--- config.mk ---
export PLATFORM = asap7
export DESIGN_NAME = uart_word_packer
export DESIGN_NICKNAME = d
export VERILOG_FILES = /design/src/rtl/uart_word_packer.sv
export SDC_FILE = /design/constraint.sdc
export NUM_CORES = 1
export LEC_CHECK = 0
export ABC_AREA = 0
export CAP_MARGIN = 20
export CORE_ASPECT_RATIO = 0.7
export CORE_UTILIZATION = 45
export CORNER = TC
export CTS_CLUSTER_SIZE = 20
export DETAILED_ROUTE_END_ITERATION = 10
export DONT_BUFFER_PORTS = 1
export PLACE_DENSITY = 0.69
export SLEW_MARGIN = 20
export SYNTH_ARGS = -nofsm -noshare
export SYNTH_HDL_FRONTEND = slang
export SYNTH_SLANG_ARGS = --single-unit
--- constraint.sdc ---
# times in ps, capacitances in fF
create_clock -name clk -period 490 [get_ports clk]
set_input_delay 98 -clock clk [delete_from_list [all_inputs] [get_ports clk]]
set_output_delay 98 -clock clk [all_outputs]
set_load 1 [all_outputs]
--- src/rtl/uart_word_packer.sv ---
// UART receiver (8N1, or 8E1 when UART_PARITY_EN is defined) that packs
// BYTES_PER_WORD bytes per word and writes them to a FIFO with back-pressure accounting.
module uart_word_packer #(
  parameter int UART_BPS          = 9600,
  parameter int CLK_FREQ          = 50_000_000,
  parameter int BYTES_PER_WORD    = 2,
  parameter int OUT_WIDTH         = 16,
  parameter int MSB_FIRST         = 1,
  parameter int IDLE_TIMEOUT_BITS = 20
) (
  input  logic                 clk,
  input  logic                 rst_n,
  input  logic                 rx,
  input  logic                 fifo_full,
  output logic [OUT_WIDTH-1:0] fifo_wr_data,
  output logic                 fifo_wr_en,
  output logic                 frame_err,
  output logic                 partial_drop,
  output logic [15:0]          drop_cnt
);

  localparam int BIT_CNT = CLK_FREQ / UART_BPS;
  localparam int CNT_W   = (BIT_CNT > 1) ? $clog2(BIT_CNT) : 1;
  localparam int TIMEOUT = IDLE_TIMEOUT_BITS * BIT_CNT;
  localparam int IDLE_W  = $clog2(TIMEOUT + 1);
  localparam int IDX_W   = (BYTES_PER_WORD > 1) ? $clog2(BYTES_PER_WORD) : 1;

  typedef enum logic [2:0] {S_IDLE, S_START, S_DATA, S_PARITY, S_STOP} state_t;

  state_t               state_q, state_d;
  logic                 rx_meta_q, rx_s_q, rx_prev_q;
  logic [CNT_W-1:0]     baud_q, baud_d;
  logic [2:0]           bit_idx_q, bit_idx_d;
  logic [7:0]           shift_q, shift_d;
  logic [IDX_W-1:0]     byte_idx_q, byte_idx_d, lane;
  logic [OUT_WIDTH-1:0] word_q, word_d, wr_data_q, wr_data_d;
  logic [IDLE_W-1:0]    idle_q, idle_d;
  logic                 wr_en_q, wr_en_d, ferr_q, ferr_d, pdrop_q, pdrop_d;
  logic [15:0]          drop_q, drop_d;
  logic                 fall, mid, stop_ok, byte_valid;
`ifdef UART_PARITY_EN
  logic                 parity_ok_q, parity_ok_d;
`endif

  assign fall = rx_prev_q & ~rx_s_q;
  assign mid  = (baud_q == CNT_W'(BIT_CNT / 2));
`ifdef UART_PARITY_EN
  assign stop_ok = rx_s_q & parity_ok_q;
`else
  assign stop_ok = rx_s_q;
`endif
  assign lane = (MSB_FIRST != 0) ? IDX_W'(BYTES_PER_WORD - 1) - byte_idx_q : byte_idx_q;

  always_comb begin
    state_d    = state_q;
    baud_d     = (state_q == S_IDLE || baud_q == CNT_W'(BIT_CNT - 1)) ? '0 : baud_q + 1'b1;
    bit_idx_d  = bit_idx_q;
    shift_d    = shift_q;
    byte_idx_d = byte_idx_q;
    word_d     = word_q;
    wr_data_d  = wr_data_q;
    wr_en_d    = 1'b0;
    ferr_d     = 1'b0;
    pdrop_d    = 1'b0;
    drop_d     = drop_q;
    idle_d     = idle_q;
    byte_valid = 1'b0;
`ifdef UART_PARITY_EN
    parity_ok_d = parity_ok_q;
`endif

    // Baud counter runs from the start edge and wraps every bit; every state samples at its mid-point.
    case (state_q)
      S_IDLE:  if (fall) state_d = S_START;
      S_START: if (mid) state_d = rx_s_q ? S_IDLE : S_DATA;
      S_DATA: if (mid) begin
        shift_d   = {rx_s_q, shift_q[7:1]};
        bit_idx_d = bit_idx_q + 3'd1;
`ifdef UART_PARITY_EN
        if (bit_idx_q == 3'd7) state_d = S_PARITY;
`else
        if (bit_idx_q == 3'd7) state_d = S_STOP;
`endif
      end
`ifdef UART_PARITY_EN
      S_PARITY: if (mid) begin
        parity_ok_d = ((^shift_q) == rx_s_q);
        state_d     = S_STOP;
      end
`endif
      S_STOP: if (mid) begin
        state_d = S_IDLE;
        if (stop_ok) byte_valid = 1'b1;
        else         ferr_d     = 1'b1;
      end
      default: state_d = S_IDLE;
    endcase

    if (byte_valid) begin
      word_d[{lane, 3'b000} +: 8] = shift_q;
      if (byte_idx_q == IDX_W'(BYTES_PER_WORD - 1)) begin
        byte_idx_d = '0;
        if (!fifo_full) begin
          wr_data_d = word_d;
          wr_en_d   = 1'b1;
        end else if (drop_q != 16'hFFFF) begin
          drop_d = drop_q + 16'd1;
        end
      end else begin
        byte_idx_d = byte_idx_q + 1'b1;
      end
    end

    // A falling edge in the same cycle as the timeout takes priority over the drop.
    if (state_q != S_IDLE) begin
      idle_d = '0;
    end else if (!fall && idle_q != IDLE_W'(TIMEOUT)) begin
      idle_d = idle_q + 1'b1;
      if (idle_q == IDLE_W'(TIMEOUT - 1) && byte_idx_q != '0) begin
        byte_idx_d = '0;
        pdrop_d    = 1'b1;
      end
    end
  end

  always_ff @(posedge clk) begin
    if (!rst_n) begin
      rx_meta_q  <= 1'b1;
      rx_s_q     <= 1'b1;
      rx_prev_q  <= 1'b1;
      state_q    <= S_IDLE;
      baud_q     <= '0;
      bit_idx_q  <= '0;
      shift_q    <= '0;
      byte_idx_q <= '0;
      word_q     <= '0;
      wr_data_q  <= '0;
      wr_en_q    <= 1'b0;
      ferr_q     <= 1'b0;
      pdrop_q    <= 1'b0;
      drop_q     <= '0;
      idle_q     <= '0;
`ifdef UART_PARITY_EN
      parity_ok_q <= 1'b1;
`endif
    end else begin
      rx_meta_q  <= rx;
      rx_s_q     <= rx_meta_q;
      rx_prev_q  <= rx_s_q;
      state_q    <= state_d;
      baud_q     <= baud_d;
      bit_idx_q  <= bit_idx_d;
      shift_q    <= shift_d;
      byte_idx_q <= byte_idx_d;
      word_q     <= word_d;
      wr_data_q  <= wr_data_d;
      wr_en_q    <= wr_en_d;
      ferr_q     <= ferr_d;
      pdrop_q    <= pdrop_d;
      drop_q     <= drop_d;
      idle_q     <= idle_d;
`ifdef UART_PARITY_EN
      parity_ok_q <= parity_ok_d;
`endif
    end
  end

  assign fifo_wr_data = wr_data_q;
  assign fifo_wr_en   = wr_en_q;
  assign frame_err    = ferr_q;
  assign partial_drop = pdrop_q;
  assign drop_cnt     = drop_q;

endmodule
Word-level counts from Yosys, hierarchy flattened
Cells that the tools add are included.
{ "classes": {"eq_ne": 14, "bitwise": 5, "n_mux": 19, "addsub": 7, "multipliers": 0, "n_div": 0, "n_lt_le_gt_ge": 0, "n_shift": 2, "reduce_logical": 15} }
{ "op_table": {"columns": ["op", "count"], "rows": [
  ["$add A17 B1 Y17 const B", 1],
  ["$eq A17 B17 Y1 const B", 1],
  ["$ne A17 B17 Y1 const B", 1],
  ["$add A16 B1 Y16 const B", 1],
  ["$bwmux W16", 1],
  ["$ne A16 B16 Y1 const B", 1],
  ["$shift A8 B6 Y16 const A", 1],
  ["$shiftx A8 B6 Y16", 1],
  ["$mux W3", 5],
  ["$add A13 B1 Y13 const B", 1],
  ["$eq A13 B12 Y1 const B", 1],
  ["$eq A13 B13 Y1 const B", 1],
  ["$pmux W3 S4", 1],
  ["$mux W1", 11],
  ["$ne A2 B2 Y1 const B", 5],
  ["$reduce_and A3 Y1", 3],
  ["$eq A3 B3 Y1 const B", 2],
  ["$neg A4 Y6", 1],
  ["$reduce_and A5 Y1", 1],
  ["$not A1 Y1", 4],
  ["$reduce_and A4 Y1", 1],
  ["$reduce_or A2 Y1", 2],
  ["$add A3 B1 Y3 const B", 1],
  ["$eq A3 B1 Y1 const B", 1],
  ["other kinds (12)", 13]
]} }
{ "word_totals": {"output_inout_bits": 35, "elab_cells": 77, "mem_bits_rw": 0, "memories": 0, "mem_bits_ro": 0, "latchBits": 0, "input_bits": 4, "reg_bits": 99} }

Longest topological paths before layout
Gate-level depths: netlist of run 1.
{ "depth": {"ltp_word": 7, "depth_mapped": 9, "ltp_nobuf": 6} }

Worst setup path before layout of run 1
OpenSTA, ideal clock, no wires.
{ "synth_path": {"path_type": "reg2reg", "start": "register baud_q[3]", "end": "register drop_q[6] (netlist: drop_cnt[6])", "t_arrival_ps": 324.0, "period_less_slack_ps": 344.1, "setup_slack_ps": 145.9, "required_ps": 469.8, "stages_incl_launch_ff": 8, "setup_time_ps": 20.2, "path_cell_list": "DFFHQNx1 OR2x2 OR5x1 OR5x1 BUFx6f OR4x1 OAI21x1 AND3x2"} }
{ "synth_between": {"elab_chain_len": 4} }
{ "synth_lines": {"columns": ["element", "line_no", "rtl"], "rows": [
  ["start, declared", "32", "logic [CNT_W-1:0] baud_q, baud_d;"],
  ["start signal, assigned", "151", "baud_q <= baud_d;"],
  ["$eq A13 B12 Y1", "46", "assign mid = (baud_q == CNT_W'(BIT_CNT / 2));"],
  ["$mux W1", "91", "S_STOP: if (mid) begin"],
  ["$mux W1", "73", "case (state_q)"],
  ["$reduce_and A4 Y1 (no line)", null, null],
  ["end signal, assigned", "160", "drop_q <= drop_d;"],
  ["end, declared", "39", "logic [15:0] drop_q, drop_d;"]
]} }
Every way passes these cells.
A chain may end at the register's enable or synchronous reset.

Final worst setup path of run 1
Same ends and word-level chain as after synthesis.

==> key figures, run 1 <==
Route
  – Routed wl M3: 380 um
  – Via/cell ratio: roughly 7
  – Post-route ant nets: 0
  – DR DRC count: 0
  – Via Count: 3567
  – DR iter-0 viols: 95
  – Final WL: 875 um
  – Drt wl/cell: about 1.8 um
  – M2 WL: ~400 um
  – M4 Wirelength: between 70 and 80 um
  – DRT Pass-1 Iters: 2

Floorplan
  – Die X: 15.5 um
  – Core area: approximately 120 sq um
  – Ports: 39
  – Starting Density: a little under half
  – Full die area: 178 sq um
  – Die Y: 11.5 um
  – Site row count: 34

Clock tree
  – Buffer depth of the longest clock path: 2
  – Clock latency on the worst-skew pair: 67 ps
  – CTS tree: done
  – Worst-path clk slew: 30 ps
  – Hold Buf Count CTS: 0
  – Clock tree root driver cell: BUFx4
  – Setup repair bufs after CTS: 0
  – CTS Buf Count: 9
  – H-tree depth: 3
  – Clock sinks: 91
  – Post-CTS Resized: 0

Hold path
  – WHS Path Cells: 1
  – Worst Hold Path EP: rx_prev_q$_SDFF_PN1_
  – Hold Crit Class: input pin to register
  – Hold_sp: rst_n

Setup path
  – CP Launch Type: register
  – Endpoint class of the critical path: register
  – Cell with the most instances on the worst path: OR5x1
  – WP data required: 545 ps
  – Crit path cell chain: OR2x2 -> OR5x1 -> OR5x1 -> OR4x1 -> OAI21x1 -> AND3x2
  – R2R Setup Slk: ~120 ps
  – Slowest CP cell: OR5x1
  – R2r endpoint: drop_cnt[6]$_SDFFE_PN0P_
  – Class of the most critical setup path: register to register
  – CP max FO: 11
  – Slowest cell delay on critical path: 81 ps
  – Register-to-Register Path Depth: 6
  – WP data arrival: roughly 420 ps
  – R2R Path Start: baud_q[3]$_SDFF_PP0_

Placed design
  – IO Port Bufs: 0
  – Place WS: 127 ps
  – Area after DPL: 58.0 sq um
  – Routability cong.: 0.559
  – Hpwl dp: slightly above 600 um

Cells and area
  – N_diodes: 0
  – Area Growth Syn to Fin: 5.25%
  – Nets@finish: between 400 and 500
  – Layout cell share with drive strength beyond 1: approximately a fifth
  – Cell area after layout: 60.5 sq um

Global route
  – Pin count of the biggest net entering global routing: 46
  – Gr usage total: between 6 and 7%
  – Aggregate global routing overflow: 0
  – Vias in the first global route: 3255
  – First-pass GRT wire length: 1480 um

Power and ir drop
  – Cell Pwr Density: just under 7000 nW/um^2
  – Worst vdd ir: 0.00180 V
  – Static leakage: 0.0522 uW

Yosys
  – Post-Syn Nets: about 440
  – Count leader, synth: DFFHQNx1
  – Syn Area/Cell: between 0.1 and 0.15 sq um
  – Number of synthesized register bits: 91
  – Synth async-reset ratio: 0%
  – Synth area leader: DFFHQNx1
  – Synth cell count leaders: DFFHQNx1 (91), INVx1 (67), NAND2x1 (39)
  – Synthesized cell area: roughly 58 sq um
  – Seq/Total Area, Yosys: 46.1%
  – Yosys top cell area share: 46.1%
  – Yosys warns: 1
  – Synthesized instance count: 431
  – Synth unique cells: 29
  – Synth area leaders: DFFHQNx1 (46%), NAND2x1 (5.9%), INVx1 (5.1%)
  – Primary FF master, synth: DFFHQNx1

STA
  – Fmax: around 2.7 GHz
  – Final period util: 74.5%
  – Worst slew margin: 45.3%
  – Skew final: about 4.8 ps
  – Final min period: 365 ps
  – Fin Setup TNS: 0 ps
  – RSZ-0062 raised after global routing: false
  – Slew @ Worst Pin: 175 ps
  – Final Hold Fails: 0
  – Final Max Slew Viols: 0
  – Finish-stage setup viols: 0
  – Final WS setup: 125 ps
  – Hold WS: roughly 30 ps

Outcome
  – Status: complete, no violations

Job
  – # Max-Cap Violations: 0
[cells by family after synthesis]
family,after synthesis,share of synthesized area [%]
AOI/OAI and AO/OA,74,15.7
and+or+nand+nor,166,26.5
DFF,91,46.1
xor gates and xnor gates,13,3.70
buffers and inverters,87,7.93
[stage by stage]
stage	instances	util [%]	power, uW
2_1_floorplan	431	-	295
3_5_place_dp	481	47.0	296
4_1_cts	497	49.0	421
3_3_place_gp	481	47.0	296
5_1_grt	497	49.0	431
6_report	497	49.0	420
[flip-flops by register name (all words and copies together), names as in the netlist]
register,flops
fifo_wr_en,1
rx_prev_q,1
fifo_wr_data,16
rx_s_q,1
word_q,8
byte_idx_q,1
partial_drop,1
baud_q,13
state_q,3
frame_err,1
shift_q,8
drop_cnt,16
rx_meta_q,1
bit_idx_q,3
idle_q,17
[how the worst max path moves through the flow]
stage	start	cells past startpoint	slack, ps	to
finish	baud_q[3]$_SDFF_PP0_	6	125	drop_cnt[6]$_SDFFE_PN0P_
global route	baud_q[3]$_SDFF_PP0_	5	116	fifo_wr_data[3]$_SDFFE_PN0P_
CTS	baud_q[3]$_SDFF_PP0_	6	125	drop_cnt[6]$_SDFFE_PN0P_
detailed placement	baud_q[3]$_SDFF_PP0_	6	127	drop_cnt[6]$_SDFFE_PN0P_
global placement	baud_q[3]$_SDFF_PP0_	6	131	drop_cnt[6]$_SDFFE_PN0P_
floorplan	baud_q[3]$_SDFF_PP0_	7	146	drop_cnt[6]$_SDFFE_PN0P_
[critical path: cells and delay by family, from the launching register on]
family             cells  cell delay (ps)
and+or+nand+nor        5              263
DFF                    1               73
AOI/OAI and AO/OA      1               16
[routing by layer]
metal	track usage, %	vias up	share of wire, %
M7	0	-	0
M6	0	0	0
M5	1.27	0	1.7
M4	2.79	30	9.0
M3	10.8	155	43
M2	15.3	1942	46
M1	-	1440	-
[report_power, final]
group          internal, uW  leakage (uW)  switching, uW  total [uW]
clock network          44.1       0.00210           88.5         133
registers               228        0.0199           9.12         237
logic                  21.5        0.0302           28.0        49.6
[cell type report]
cell class                      instances  area, sq um
Clock buffer                            9        0.919
Clock inverter                          7         1.60
Fill cell                             605         62.9
Inverter                               68         2.99
Multi-Input combinational cell        253         26.4
Sequential cell                        91         26.5
Tap cell                               68         1.98
Timing Repair Buffer                    1       0.0875
[layout by cell type, fill, tap and decap left out, types with 9 or more instances in the layout]
cell type  instances
INVx1             67
NAND2x1           39
OR3x1             24
DFFHQNx1          91
AND2x2            16
BUFx4              9
OR2x2             18
OA211x2           25
AND3x1            28
OR4x1             20
OAI21x1           20
OAI22x1           16
No activity file was read; power rests on OpenSTA's default activity.
==> run 2: changes to the inputs <==
==> constraint.sdc (replaced) <==
# times in ps, capacitances in fF
create_clock -name clk -period 380 [get_ports clk]
set_input_delay 76 -clock clk [delete_from_list [all_inputs] [get_ports clk]]
set_output_delay 76 -clock clk [all_outputs]
set_load 1 [all_outputs]
==> key figures, run 2 (synthesis gave the netlist of run 1 again) <==
Global route
  – Aggregate global routing overflow: 0 (unchanged)
  – Pin count of the biggest net entering global routing: 46 (unchanged)
  – Gr usage total: 6.19% (was 6.14%)
  – Vias in the first global route: 3371 (was 3255)
  – First-pass GRT wire length: 1480 um (about the same)

STA
  – Fin Setup TNS: 0 ps (unchanged)
  – Finish-stage setup viols: 0 (unchanged)
  – Final min period: 350 ps (was 365 ps)
  – Final period util: 92.0% (was 74.5%)
  – Final Max Slew Viols: 0 (unchanged)
  – Worst slew margin: 56.3% (was 45.3%)
  – Skew final: 5.14 ps (was 4.80 ps)
  – RSZ-0062 raised after global routing: false (unchanged)
  – Final Hold Fails: 0 (unchanged)
  – Fmax: 2.86 GHz (was 2.74 GHz)
  – Slew @ Worst Pin: 140 ps (was 175 ps)

Clock tree
  – Buffer depth of the longest clock path: 2 (unchanged)
  – Clock latency on the worst-skew pair: 67 ps (about the same)
  – CTS Buf Count: 9 (unchanged)
  – H-tree depth: 3 (unchanged)
  – CTS tree: done (unchanged)
  – Clock sinks: 91 (unchanged)
  – Clock tree root driver cell: BUFx4 (unchanged)
  – Setup repair bufs after CTS: 0 (unchanged)
  – Worst-path clk slew: 29 ps (was 30 ps)

Route
  – Routed wl M3: 387 um (was 380 um)
  – M2 WL: 398 um (was 399 um)
  – Final WL: 876 um (was 875 um)
  – Via Count: 3495 (was 3567)
  – Drt wl/cell: 1.73 um (was 1.76 um)
  – Via/cell ratio: 6.91 (was 7.18)
  – DR iter-0 viols: 103 (was 95)
  – DR DRC count: 0 (unchanged)
  – M4 Wirelength: 66 um (was 79 um)
  – Post-route ant nets: 0 (unchanged)
  – DRT Pass-1 Iters: 3 (was 2)

Floorplan
  – Full die area: 178 sq um (unchanged)
  – Site row count: 34 (unchanged)
  – Ports: 39 (unchanged)
  – Die Y: 11.5 um (unchanged)
  – Core area: 123 sq um (unchanged)
  – Starting Density: 46.6% (unchanged)
  – Die X: 15.5 um (unchanged)

Power and ir drop
  – Worst vdd ir: 0.00264 V (was 0.00180 V)
  – Static leakage: 0.0540 uW (was 0.0522 uW)
  – Cell Pwr Density: 8960 nW/um^2 (was 6930 nW/um^2)
  – Final Total Pwr: 547 uW (was 420 uW)

Placed design
  – Routability cong.: 0.538 (was 0.559)
  – Hpwl dp: 629 um (was 617 um)
  – IO Port Bufs: 0 (unchanged)

Job
  – # Max-Cap Violations: 0 (unchanged)

Hold path
  – WHS Path Cells: 1 (unchanged)
  – Hold Crit Class: input pin to register (unchanged)

Cells and area
  – Max reg flops: 17 (unchanged)
  – Area Growth Syn to Fin: 6.06% (was 5.25%)
  – N_diodes: 0 (unchanged)
  – Layout cell share with drive strength beyond 1: 22.8% (was 21.2%)
  – Most frequent cells in the layout: DFFHQNx1 (91), INVx1 (67), NAND2x1 (39) (unchanged)
  – Commonest non-fill, non-tap cell in the layout: DFFHQNx1 (unchanged)
  – Nets@finish: 437 (was 428)
  – Biggest register: idle_q (unchanged)

Setup path
  – Endpoint class of the critical path: register (unchanged)
  – CP max FO: 11 (unchanged)
  – Register-to-Register Path Depth: 6 (unchanged)
  – WP data required: 435 ps (was 545 ps)
  – CP Launch Type: register (unchanged)
  – Class of the most critical setup path: register to register (unchanged)
  – WP data arrival: 405 ps (was 420 ps)

Outcome
  – Status: complete, no violations (unchanged)
==> run 2: timing repair <==
action / CTS / global route
endpoints found under the hold margin: 0 / 1
hold buffers: 0 / 1
gates resized for setup: 0 / 0
==> run 2: path summary, 6_finish.rpt <==
check / startpoint / end / slack, ps
max: baud_q[1]$_SDFF_PP0_ / drop_cnt[6]$_SDFFE_PN0P_ / 30
min: rst_n / rx_prev_q$_SDFF_PN1_ / 6
max reg2reg: baud_q[1]$_SDFF_PP0_ / drop_cnt[6]$_SDFFE_PN0P_ / 30
min reg2reg: rx_meta_q$_SDFF_PN1_ / rx_s_q$_SDFF_PN1_ / 42
==> run 2: power by group <==
part | internal (uW) | total [uW] | leakage (uW) | switching (uW)
Sequential | 294 | 305 | 0.0199 | 10.4
Combinational | 29.4 | 67.8 | 0.0318 | 38.4
Clock | 65.1 | 174 | 0.00224 | 109
==> run 2: critical path: stages (launching register included) <==
cell	delay (ps)
DFFHQNx1	72
INVx1	18
OR5x1	61
OR5x1	81
OR4x1	59
OAI21x1	17
AND3x2	29
==> run 2: layer usage <==
layer | part of all wire (%) | up-vias | global-route usage [%]
M2 | 45 | 1878 | 14.4
M1 | - | 1456 | -
M4 | 7.5 | 30 | 2.70
M5 | 2.6 | 0 | 1.79
M3 | 44 | 131 | 11.5
M6 | 0 | 0 | 0
M7 | 0 | - | 0
==> run 2: metrics by stage <==
step	area [sq um]	instances	hold WS, ps	worst slack, ps	util, %
6_report	61.0	506	6.27	30.3	49.4
5_1_grt	61.0	506	3.43	22.5	49.4
4_1_cts	60.9	505	0.727	31.8	49.4
3_5_place_dp	58.7	489	45.9	30.7	47.6
3_3_place_gp	58.7	489	45.8	35.7	47.6
2_1_floorplan	57.5	431	45.7	35.9	-
==> run 2: final cells by class <==
class                      instances  area [sq um]
clock buffer                      10          1.12
clock inverter                     6          1.09
fill                             588          62.4
inverter                          68          2.99
multi-input combinational        253          26.4
sequential                        91          26.5
tap                               68          1.98
timing repair buffer              10         0.860
